### src/rtl/ram_arb_pkg.sv
// ram_arb_pkg: shared types and helpers for the two-requester RAM arbiter.
//   arb_state_e  - arbiter ownership state (idle / requester 0 owns / requester 1 owns)
//   REQ0, REQ1   - requester identifiers used by last_grant and rd_owner
//   cnt_width()  - width of a beat counter able to hold 0..burst_max
package ram_arb_pkg;

  typedef enum logic [1:0] {
    ST_IDLE = 2'd0,
    ST_OWN0 = 2'd1,
    ST_OWN1 = 2'd2
  } arb_state_e;

  localparam logic REQ0 = 1'b0;
  localparam logic REQ1 = 1'b1;

  // Bits needed to count 0..burst_max inclusive; never less than one bit.
  function automatic int cnt_width(input int burst_max);
    int w;
    w = $clog2(burst_max + 1);
    if (w < 1) w = 1;
    return w;
  endfunction

endpackage

### src/rtl/rr_pick2.sv
// rr_pick2: combinational grant decision for the two-requester RAM arbiter.
// Inputs : state (current owner), cnt (beats granted to the current owner),
//          valid0/valid1 (pending requests), last_grant (most recent winner).
// Outputs: gnt0/gnt1 (one-hot or zero grant), state_nxt (owner after this cycle).
// The owner keeps the grant until it drops valid, or until it has used
// BURST_MAX beats while the other requester waits. Ties from idle go to the
// requester that did not win last.
module rr_pick2
  import ram_arb_pkg::*;
#(
  parameter int BURST_MAX = 4,
  parameter int CNT_W     = cnt_width(BURST_MAX)
) (
  input  arb_state_e       state,
  input  logic [CNT_W-1:0] cnt,
  input  logic             valid0,
  input  logic             valid1,
  input  logic             last_grant,
  output logic             gnt0,
  output logic             gnt1,
  output arb_state_e       state_nxt
);

  localparam logic [CNT_W-1:0] CNT_MAX = CNT_W'(BURST_MAX);

  always_comb begin
    gnt0 = 1'b0;
    gnt1 = 1'b0;
    case (state)
      ST_OWN0: begin
        if (valid0 && ((cnt < CNT_MAX) || !valid1)) gnt0 = 1'b1;
        else if (valid1)                             gnt1 = 1'b1;
      end
      ST_OWN1: begin
        if (valid1 && ((cnt < CNT_MAX) || !valid0)) gnt1 = 1'b1;
        else if (valid0)                             gnt0 = 1'b1;
      end
      default: begin
        if (valid0 && valid1) begin
          if (last_grant == REQ1) gnt0 = 1'b1;
          else                    gnt1 = 1'b1;
        end else if (valid0) begin
          gnt0 = 1'b1;
        end else if (valid1) begin
          gnt1 = 1'b1;
        end
      end
    endcase

    if (gnt0)      state_nxt = ST_OWN0;
    else if (gnt1) state_nxt = ST_OWN1;
    else           state_nxt = ST_IDLE;
  end

endmodule

### src/rtl/sync_ram_arbiter.sv
// sync_ram_arbiter: round-robin, burst-bounded arbiter in front of a
// single-port synchronous RAM (one-cycle registered read, read-first).
// Ports:
//   clk, rst_n                       clock, async active-low reset
//   reqN_valid/we/addr/wdata (in)    requester N access, held until accepted
//   reqN_ready (out)                 access N accepted this cycle
//   rspN_valid/rdata (out)           read data for requester N, one cycle
//                                    after acceptance
//   ram_we/ram_addr/ram_din (out)    RAM drive from the granted requester
//   ram_dout (in)                    RAM registered read data
//   dbg_state (out)                  current arbiter state, for observation
// Handshake: a transfer happens on a rising edge where reqN_valid and
// reqN_ready are both high; ready is combinational from state and both
// valids, and is held low while rst_n is low. Responses have no backpressure.
module sync_ram_arbiter
  import ram_arb_pkg::*;
#(
  parameter int DATA_WIDTH = 8,
  parameter int ADDR_WIDTH = 4,
  parameter int BURST_MAX  = 4
) (
  input  logic                  clk,
  input  logic                  rst_n,
  input  logic                  req0_valid,
  output logic                  req0_ready,
  input  logic                  req0_we,
  input  logic [ADDR_WIDTH-1:0] req0_addr,
  input  logic [DATA_WIDTH-1:0] req0_wdata,
  output logic                  rsp0_valid,
  output logic [DATA_WIDTH-1:0] rsp0_rdata,
  input  logic                  req1_valid,
  output logic                  req1_ready,
  input  logic                  req1_we,
  input  logic [ADDR_WIDTH-1:0] req1_addr,
  input  logic [DATA_WIDTH-1:0] req1_wdata,
  output logic                  rsp1_valid,
  output logic [DATA_WIDTH-1:0] rsp1_rdata,
  output logic                  ram_we,
  output logic [ADDR_WIDTH-1:0] ram_addr,
  output logic [DATA_WIDTH-1:0] ram_din,
  input  logic [DATA_WIDTH-1:0] ram_dout,
  output arb_state_e            dbg_state
);

  localparam int               CNT_W   = cnt_width(BURST_MAX);
  localparam logic [CNT_W-1:0] CNT_MAX = CNT_W'(BURST_MAX);

  arb_state_e       state_q, state_d;
  logic [CNT_W-1:0] cnt_q, cnt_d;
  logic             last_grant_q, last_grant_d;
  logic             rd_pend_q, rd_pend_d;
  logic             rd_owner_q, rd_owner_d;

  logic             pick_gnt0, pick_gnt1;
  arb_state_e       pick_state;
  logic             gnt0, gnt1;

  rr_pick2 #(
    .BURST_MAX (BURST_MAX),
    .CNT_W     (CNT_W)
  ) u_pick (
    .state      (state_q),
    .cnt        (cnt_q),
    .valid0     (req0_valid),
    .valid1     (req1_valid),
    .last_grant (last_grant_q),
    .gnt0       (pick_gnt0),
    .gnt1       (pick_gnt1),
    .state_nxt  (pick_state)
  );

  // Gate with rst_n so nothing is accepted or written while reset is held,
  // including the cycle in which reset asserts.
  assign gnt0 = pick_gnt0 & rst_n;
  assign gnt1 = pick_gnt1 & rst_n;

  always_comb begin
    state_d = pick_state;

    // Continuing owner counts up and saturates; a fresh owner starts at 1.
    if (((state_q == ST_OWN0) && gnt0) || ((state_q == ST_OWN1) && gnt1)) begin
      cnt_d = (cnt_q == CNT_MAX) ? cnt_q : cnt_q + CNT_W'(1);
    end else if (gnt0 || gnt1) begin
      cnt_d = CNT_W'(1);
    end else begin
      cnt_d = '0;
    end

    last_grant_d = last_grant_q;
    if (gnt1)      last_grant_d = REQ1;
    else if (gnt0) last_grant_d = REQ0;

    rd_pend_d  = (gnt0 && !req0_we) || (gnt1 && !req1_we);
    rd_owner_d = gnt1 ? REQ1 : REQ0;

    ram_we   = 1'b0;
    ram_addr = '0;
    ram_din  = '0;
    if (gnt0) begin
      ram_we   = req0_we;
      ram_addr = req0_addr;
      ram_din  = req0_wdata;
    end else if (gnt1) begin
      ram_we   = req1_we;
      ram_addr = req1_addr;
      ram_din  = req1_wdata;
    end
  end

  always_ff @(posedge clk or negedge rst_n) begin
    if (!rst_n) begin
      state_q      <= ST_IDLE;
      cnt_q        <= '0;
      last_grant_q <= REQ1;
      rd_pend_q    <= 1'b0;
      rd_owner_q   <= REQ0;
    end else begin
      state_q      <= state_d;
      cnt_q        <= cnt_d;
      last_grant_q <= last_grant_d;
      rd_pend_q    <= rd_pend_d;
      rd_owner_q   <= rd_owner_d;
    end
  end

  assign req0_ready = gnt0;
  assign req1_ready = gnt1;

  assign rsp0_valid = rd_pend_q && (rd_owner_q == REQ0);
  assign rsp1_valid = rd_pend_q && (rd_owner_q == REQ1);
  assign rsp0_rdata = ram_dout;
  assign rsp1_rdata = ram_dout;

  assign dbg_state = state_q;

endmodule

### config.mk
export PLATFORM = ihp-sg13g2
export DESIGN_NAME = sync_ram_arbiter
export DESIGN_NICKNAME = d
export VERILOG_FILES = /design/src/rtl/ram_arb_pkg.sv /design/src/rtl/rr_pick2.sv /design/src/rtl/sync_ram_arbiter.sv
export SDC_FILE = /design/constraint.sdc
export NUM_CORES = 1
export LEC_CHECK = 0
export ABC_CLOCK_PERIOD_IN_PS = 1240
export BUFFER_PORTS_ARGS = -buffer_cell sg13g2_buf_2
export CAP_MARGIN = 10
export CORE_AREA = 25 25 88 91
export DETAILED_ROUTE_END_ITERATION = 10
export DIE_AREA = 0 0 113 116
export GPL_TIMING_DRIVEN = 1
export PLACE_DENSITY = 0.68
export SYNTH_ARGS = -nofsm -noshare
export SYNTH_HDL_FRONTEND = slang
export SYNTH_HIERARCHICAL = 1
export SYNTH_SLANG_ARGS = --single-unit
export TNS_END_PERCENT = 30
### constraint.sdc
create_clock -name clk -period 1.24 [get_ports clk]
set_clock_uncertainty 0.05 [all_clocks]
set_input_delay 0.062 -clock clk [delete_from_list [all_inputs] [get_ports clk]]
set_output_delay 0.062 -clock clk [all_outputs]
set_load 0.02 [all_outputs]
==> impl_metrics.yaml, run 1 <==
die:
  nWellTaps: 0
  fp-row-count: 17
  die_w_microns: 113
  pin_count: 73
  core_area_sq_um: 4010
  die_h_microns: 116
  die_area_sq_um: 13100
  initial_core_util_pct: 29.2
cells_and_area:
  drive_gt1_share_pct: 51.4
  multiInputGateArea_sq_um: 593
  finalInstanceArea_sq_um: 1710
  area_delta_synth_final_pct: 46.2
  final_cells: 138
  antenna_cells: 0
  finish.net_count: 178
  regArea_sq_um: 394
  nFillCells: 264
setup_path:
  crit_family: "compound AO/OA/AOI/OAI gates"
  critical_path.startpoint_type: "register"
  r2r_start: "dbg_state[0]"
  cp-startpoint: "dbg_state[0]"
  max_stage_delay_ns: 0.19
  arrival_ns: 1.29
  path_buf_inv: 2
  cp.required_ns: 1.13
  endpoint_kind: "output pin"
  critPathKind: "register to output pin"
  slowest_stage: "dfrbpq_2"
  worst-path-max-fanout: 7
  path_cells: "nand2b_2 > a21o_1 > mux2_1 > a21oi_2 > nor2b_2 > buf_2 > a22oi_1 > nor2_2 > buf_8"
yosys:
  synthesis.instances: 93
  synth_cell_type_count: 22
  ys_seq_area_share_pct: 33.5
  netlist_area_sq_um: 1170
  synth_seq_cells: 8
  ys_warn_count: 4
  avgSynthCellArea_sq_um: 12.6
  synth.net_count: 131
timing:
  setup-tns-final_ns: -2.02
  max_freq_ghz: 0.714
  drv_fanout: 0
  relSlewSlack_pct: 92.0
  post-route-period-util_pct: 113
  drv_slew: 0
  setup_viol: 16
  rsz0062_at_grt: "yes"
  fin_ws_ns: -0.160
  worstMarginPinSlew_ns: 0.200
  period_minus_slack_ns: 1.40
  hold_violations: 0
global_routing:
  gr-usage-all-layers_pct: 3.82
  grt_util_metal3_pct: 6.30
  grt.overflow.total: 0
  antenna_found_initial: 0
  use_metal4_pct: 0
  grt_pass1_wl_microns: 5390
  grtUsagemetal2_pct: 9.25
  grt_pass1_vias: 766
  top_usage_layer: "Metal2"
  grt_max_degree: 9
detailed_routing:
  vias: 723
  drtIter0Drc: 49
  drc: 0
  metal2Wirelength_microns: 2000
  ant_nets: 0
  post_drt_wl_per_cell_microns: 27.0
  metal3_length_microns: 1700
  vias_per_cell: 5.24
  dr.pass1.iters: 4
  wl_microns: 3720
  dr_wl_metal4_microns: 26
job:
  maxCapViolations: 0
power:
  power.leakage_uw: 0.154
  power_uw: 746
  peakVddDrop_uv: 1150
  power_density_nw_per_um2: 436
placement:
  routabilityCongestion: 0.572
  dp.final_hpwl_microns: 3240
  placedCellCount: 131
  placed_area_sq_um: 1540
  io_buffers: 48
  pre_cts_ws_ns: -0.0707
clock_tree:
  numCtsBuffers: 3
  cts_tree: "done"
  htreeDepth: 1
  clk_path_buf_depth: 2
  clock_sinks: 8
  clock_latency_ns: 0.15
  clockRootBuffer: "buf_2"
  cts.clk_slew.worst_paths_ns: 0.04
run_status:
  status: "complete, but fails checks"
  violations: "negative setup slack"
min_path:
  hold_class: "input port to register"
  worstHoldStart: "req0_we"
## final timing paths
check / end / slack (ns) / depth (start not counted)
worst max register to register: cnt_q[1] / 0 / 7
worst min register to register: last_grant_q / 0.27 / 2
min in group asynchronous: last_grant_q / 0.06 / 1
worst min-delay path: rd_pend_q / 0.008 / 2
max in group asynchronous: cnt_q[1] / 0.83 / 2
worst max-delay path: ram_din[7] / -0.16 / 9
## layer usage
metal	share of wire (%)	up-vias
Metal2	54	323
Metal1	-	390
Metal4	0.70	0
Metal5	0	-
Metal3	46	10
## layout by cell type, fill, tap and decap left out
cell type / instances
a21o_1: 1
a21oi_1: 2
a21oi_2: 2
a22oi_1: 14
and2_1: 4
buf_1: 12
buf_2: 47
buf_8: 7
dfrbpq_1: 7
dfrbpq_2: 1
inv_1: 7
inv_2: 1
mux2_1: 1
nand2_1: 3
nand2b_1: 2
nand2b_2: 1
nand3_1: 1
nand3b_1: 2
nor2_1: 4
nor2_2: 10
nor2b_1: 1
nor2b_2: 2
o21ai_1: 4
xnor2_1: 1
xor2_1: 1
## worst reg2reg max path, stage by stage (launching register included)
cell	delay, ns
dfrbpq_2	0.19
nand2b_2	0.11
a21o_1	0.14
mux2_1	0.12
a21oi_2	0.15
nand3b_1	0.15
a21oi_1	0.12
and2_1	0.11
## state kept, by name, indices dropped and copies added (netlist names)
name          cells
cnt_q             3
last_grant_q      1
rd_pend_q         1
rd_owner_q        1
dbg_state         2
## metrics by stage
step                util (%)  hold slack [ns]
floorplan                  -           0.0933
global placement        38.5           0.0741
detailed placement      38.5           0.0741
CTS                     41.9          0.00678
global route            42.7          0.00869
finish                  42.7          0.00759
## report_power, final
part	total (uW)	internal [uW]	switching (uW)
Combinational	263	131	133
Clock	97.1	47.7	49.4
Sequential	386	376	10.1
## Yosys cell counts
cell type	number	share of area (%)
a21o_1	1	1.1
a21oi_1	3	2.3
a21oi_2	1	1.2
a22oi_1	14	13
and2_1	4	3.1
buf_1	18	11
buf_2	1	0.78
buf_8	2	4.0
dfrbpq_1	8	34
inv_1	8	3.7
mux2_1	1	1.6
nand2_1	3	1.9
nand2b_1	2	1.6
nand2b_2	1	1.2
nand3_1	1	0.78
nand3b_1	2	2.2
nor2_1	14	8.7
nor2b_1	2	1.6
nor2b_2	1	1.1
o21ai_1	4	3.1
xnor2_1	1	1.2
xor2_1	1	1.2
## cell type report
cell class / count / share of cell area, %
repair buffers: 63 / 38.1
multi-input cells: 56 / 34.7
flip-flops and latches: 8 / 23.0
inverters: 8 / 2.65
clock buffers: 3 / 1.59
## logic make-up after synthesis
family                    synth area share [%]
buffers and inverters                     19.7
AOI/OAI and AO/OA                         20.7
xor gates and xnor gates                  2.48
and+or+nand+nor                           22.0
muxes                                     1.55
DFF                                       33.5
## what timing repair did
| item | in CTS | in global routing |
|---|---|---|
| pin swaps | 4 | 4 |
| hold buffers | 0 | 0 |
| resized for setup | 9 | 3 |
| setup buffers | 4 | 0 |
| setup endpoints to repair | 18 | 19 |
No activity file was read; power rests on OpenSTA's default activity.
==> run 2: changes to the inputs <==
--- a/config.mk
+++ b/config.mk
@@ -6,13 +6,15 @@
 export NUM_CORES = 1
 export LEC_CHECK = 0
 export ABC_CLOCK_PERIOD_IN_PS = 1240
-export BUFFER_PORTS_ARGS = -buffer_cell sg13g2_buf_2
 export CAP_MARGIN = 10
-export CORE_AREA = 25 25 88 91
+export CELL_PAD_IN_SITES_DETAIL_PLACEMENT = 1
+export CELL_PAD_IN_SITES_GLOBAL_PLACEMENT = 2
+export CORE_MARGIN = 25
+export CORE_UTILIZATION = 27
 export DETAILED_ROUTE_END_ITERATION = 10
-export DIE_AREA = 0 0 113 116
+export DONT_BUFFER_PORTS = 1
 export GPL_TIMING_DRIVEN = 1
-export PLACE_DENSITY = 0.68
+export PLACE_DENSITY_LB_ADDON = 0.1
 export SYNTH_ARGS = -nofsm -noshare
 export SYNTH_HDL_FRONTEND = slang
 export SYNTH_HIERARCHICAL = 1
==> impl_metrics.yaml, run 2 (synthesis results as in run 1) <==
timing:
  max_freq_ghz: 0.716
  drv_fanout: 0
  setup-tns-final_ns: -1.71
  rsz0062_at_grt: "yes"
  post-route-period-util_pct: 113
  hold_violations: 0
  period_minus_slack_ns: 1.40
  worstMarginPinSlew_ns: 0.228
  drv_slew: 0
  timing.hold.ws_ns: 0.0317
  relSlewSlack_pct: 90.9
  fin_ws_ns: -0.156
  setup_viol: 19
die:
  die_area_sq_um: 13400
  pin_count: 73
  nWellTaps: 0
  core_area_sq_um: 4190
  die_w_microns: 116
  die_h_microns: 116
  fp-row-count: 17
  initial_core_util_pct: 27.9
setup_path:
  critPathKind: "register to output pin"
  worst-path-max-fanout: 5
  endpoint_kind: "output pin"
  cp.required_ns: 1.13
  critical_path.startpoint_type: "register"
  arrival_ns: 1.28
  ff2ff_path_depth: 8
power:
  power.leakage_uw: 0.173
  p_int_uw: 524
  clockPowerShare_pct: 14.3
  peakVddDrop_uv: 2390
  switching_share_pct: 25.8
  switchingPower_uw: 182
  p_comb_share_pct: 31.2
  power_frac_seq_pct: 54.5
  power_density_nw_per_um2: 513
global_routing:
  antenna_found_initial: 0
  grt_pass1_vias: 645
  grt_max_degree: 11
  gr-usage-all-layers_pct: 3.33
  grt.overflow.total: 0
  grt_pass1_wl_microns: 4810
placement:
  routabilityCongestion: 0.594
  io_buffers: 0
  dp.final_hpwl_microns: 2700
detailed_routing:
  vias_per_cell: 5.81
  metal2Wirelength_microns: 1650
  dr_wl_metal4_microns: 0
  vias: 593
  top_layer: "Metal3"
  drc: 0
  dr.pass1.iters: 3
  drtIter0Drc: 11
  wl_microns: 3380
  metal3_length_microns: 1740
  post_drt_wl_per_cell_microns: 33.2
  ant_nets: 0
clock_tree:
  clockRootBuffer: "buf_2"
  numCtsBuffers: 3
  cts.clk_slew.worst_paths_ns: 0.05
  clock_latency_ns: 0.15
  htreeDepth: 1
  cts_tree: "done"
  clock_sinks: 8
  clk_path_buf_depth: 2
run_status:
  violations: "negative setup slack"
  status: "complete, but fails checks"
cells_and_area:
  top_register: "cnt_q"
  mostFrequentLayoutCells: "14 x a22oi_1, 14 x buf_1, 10 x nor2_2, 10 x buf_2, 8 x inv_1"
  finish.net_count: 142
  final_util_pct: 32.8
  antenna_cells: 0
  area_delta_synth_final_pct: 17.5
  nFillCells: 327
  drive_gt1_share_pct: 31.4
  largest_register_ff_count: 3
min_path:
  worstHoldPathCells: 2
  hold_class: "input port to register"
job:
  maxCapViolations: 0
run 2: changes by cell type in the layout (fill, tap and decap cells not counted), sizes merged:
cell         delta
buf            -39
dlygate4sd3     +3
run 2: per-layer routing:
layer	GRT usage [%]	vias to the layer above
Metal5	0	-
Metal4	0	0
Metal3	5.98	0
Metal1	-	318
Metal2	7.48	275
run 2: per-stage QoR:
| stage | power (uW) | cells | area [sq um] | worst slack (ns) |
|---|---|---|---|---|
| 6_report | 706 | 102 | 1380 | -0.156 |
| 5_1_grt | 742 | 102 | 1380 | -0.252 |
| 2_1_floorplan | 554 | 93 | 1210 | -0.0101 |
| 4_1_cts | 708 | 100 | 1350 | -0.129 |
| 3_3_place_gp | 568 | 88 | 1180 | -0.0153 |
| 3_5_place_dp | 570 | 88 | 1180 | -0.0238 |
run 2: timing repair:
action,in CTS,in global routing
setup buffers,6,1
hold buffers,3,0
resized for setup,7,4
pin swaps,6,6
setup endpoints to repair,19,20
hold endpoints to repair,10,0
run 2: final timing paths:
check / slack [ns] / endpoint / start
min: 0.03 / dbg_state[1] / req0_valid
max reg2reg: -0.07 / cnt_q[1] / dbg_state[0]
min reg2reg: 0.29 / last_grant_q / last_grant_q
min in group asynchronous: 0.38 / dbg_state[0] / rst_n
max: -0.16 / ram_we / dbg_state[0]
max in group asynchronous: 0.46 / dbg_state[1] / rst_n
run 2: worst max-delay path: stages, from the launching register on:
cell and delay (ns):
dfrbpq_2 0.20, nand2b_2 0.12, a21o_1 0.13, mux2_1 0.13, a21oi_2 0.13, buf_1 0.12
nand2_2 0.08, o21ai_1 0.11, buf_2 0.12
run 2: cell type report:
class	count	area, sq um	share of cell area (%)
Clock buffer	3	27.2	1.98
Multi-Input combinational cell	56	602	43.8
Timing Repair Buffer	27	307	22.3
Sequential cell	8	396	28.8
Inverter	8	43.5	3.17
run 2: power by group through the flow:
stage | sequential, uW | clock (uW) | combinational, uW
after CTS | 383 | 109 | 216
after detailed placement | 388 | 0 | 182
after global routing | 386 | 115 | 241
after floorplan | 391 | 0 | 163
final | 385 | 101 | 220
after global placement | 387 | 0 | 181
==> run 3: changes to the inputs <==
==> constraint.sdc (replaced) <==
create_clock -name clk -period 1.24 [get_ports clk]
set_clock_uncertainty 0.05 [all_clocks]
set_input_delay 0.062 -clock clk [delete_from_list [all_inputs] [get_ports clk]]
set_output_delay 0.062 -clock clk [all_outputs]
set_load 0.005 [all_outputs]
==> impl_metrics.yaml, run 3 (synthesis results as in run 1) <==
global_routing:
  antenna_found_initial: 0
  grt_pass1_vias: 657
  grt.overflow.total: 0
  gr-usage-all-layers_pct: 3.34
  grt_pass1_wl_microns: 4820
  grt_max_degree: 11
cells_and_area:
  drive_gt1_share_pct: 30.4
  finish.net_count: 142
  final_util_pct: 32.8
  mostFrequentLayoutCells: "18 x buf_1, 14 x a22oi_1, 12 x nor2_2, 7 x inv_1, 7 x dfrbpq_1"
  nFillCells: 319
  antenna_cells: 0
  area_delta_synth_final_pct: 17.7
  finalInstanceArea_sq_um: 1380
  layout_commonest_cell: "buf_1"
  final_cells: 102
  largest_register_ff_count: 3
  top_register: "cnt_q"
die:
  die_area_sq_um: 13400
  fp-row-count: 17
  core_area_sq_um: 4190
  die_w_microns: 116
  nWellTaps: 0
  die_h_microns: 116
  pin_count: 73
  initial_core_util_pct: 27.9
timing:
  drv_slew: 0
  setup_viol: 14
  post-route-period-util_pct: 106
  max_freq_ghz: 0.763
  timing.hold.ws_ns: 0.0385
  fin_ws_ns: -0.0710
  period_minus_slack_ns: 1.31
  drv_fanout: 0
  rsz0062_at_grt: "yes"
  hold_violations: 0
  relSlewSlack_pct: 90.7
  worstMarginPinSlew_ns: 0.234
detailed_routing:
  drtIter0Drc: 14
  dr.pass1.iters: 4
  post_drt_wl_per_cell_microns: 33.2
  vias: 603
  wl_microns: 3390
  ant_nets: 0
  vias_per_cell: 5.91
  drc: 0
clock_tree:
  clock_sinks: 8
  cts_tree: "done"
  clock_latency_ns: 0.15
  clk_path_buf_depth: 2
  cts.clk_slew.worst_paths_ns: 0.05
  clockRootBuffer: "buf_2"
  numCtsBuffers: 3
  htreeDepth: 1
placement:
  placed_area_sq_um: 1100
  routabilityCongestion: 0.568
  placedCellCount: 83
  pre_cts_ws_ns: -0.0462
  io_buffers: 0
  dp.final_hpwl_microns: 2710
setup_path:
  arrival_ns: 1.20
  path_buf_inv: 2
  max_stage_delay_ns: 0.20
  worst-path-max-fanout: 8
  endpoint_kind: "output pin"
  path_cells: "nand2b_2 > a21o_1 > mux2_1 > a21oi_2 > buf_8 > buf_16 > a22oi_1 > nor2_2"
  critPathKind: "register to output pin"
  critical_path.startpoint_type: "register"
  cp.required_ns: 1.13
  slowest_stage: "dfrbpq_2"
  crit_family: "compound AO/OA/AOI/OAI gates"
power:
  p_int_uw: 522
  switchingPower_uw: 157
  p_comb_share_pct: 28.8
  peakVddDrop_uv: 2180
  power_frac_seq_pct: 56.5
  clockPowerShare_pct: 14.7
  switching_share_pct: 23.2
  power_density_nw_per_um2: 494
  power.leakage_uw: 0.174
run_status:
  status: "complete, but fails checks"
  violations: "negative setup slack"
job:
  maxCapViolations: 0
min_path:
  hold_class: "input port to register"
run 3: metrics by stage:
step | power (uW) | TNS [ns]
floorplan | 506 | 0
global placement | 529 | -0.000506
detailed placement | 531 | -0.336
CTS | 680 | -0.807
global route | 717 | -2.56
finish | 680 | -0.587
run 3: layout make-up:
class / instances / area, sq um / share of cell area [%]
sequential: 8 / 394 / 28.6
timing repair buffer: 27 / 299 / 21.7
multi-input combinational: 56 / 611 / 44.4
inverter: 8 / 45.4 / 3.29
clock buffer: 3 / 27.2 / 1.98
run 3: path summary, 6_finish.rpt:
kind	end	slack, ns	from	depth (start not counted)
max reg2reg	rd_pend_q	0	dbg_state[0]	8
max in group asynchronous	cnt_q[2]	0.50	rst_n	2
min in group asynchronous	last_grant_q	0.37	rst_n	1
max	ram_din[5]	-0.07	dbg_state[0]	8
min reg2reg	last_grant_q	0.31	last_grant_q	2
min	dbg_state[1]	0.04	req0_valid	2
run 3: what timing repair did:
| item | CTS | global route |
|---|---|---|
| endpoints found under the setup margin | 19 | 20 |
| hold buffers | 3 | 0 |
| setup buffers | 9 | 3 |
| resized for setup | 23 | 1 |
| pin swaps | 7 | 3 |
| endpoints found under the hold margin | 11 | 0 |
run 3: power groups by stage:
stage	Sequential, uW	Clock (uW)	Combinational [uW]
6_report	384	99.8	196
4_1_cts	384	104	192
5_1_grt	385	115	217
2_1_floorplan	387	0	119
3_3_place_gp	387	0	142
3_5_place_dp	388	0	143
run 3: metal layers:
layer | routed length [microns] | share of wire (%) | GRT usage, % | vias to the layer above
Metal1 | - | - | - | 320
Metal2 | 1610 | 48 | 7.14 | 279
Metal3 | 1740 | 51 | 6.24 | 4
Metal4 | 40 | 1.2 | 0.0340 | 0
Metal5 | 0 | 0 | 0 | -
run 3: worst reg2reg max path, stage delays in order (launching register included):
cell and delay (ns):
dfrbpq_2 0.20, nand2b_2 0.11, a21o_1 0.13, mux2_1 0.12
a21oi_2 0.13, buf_2 0.12, nand2_2 0.07, buf_2 0.10
o21ai_1 0.08
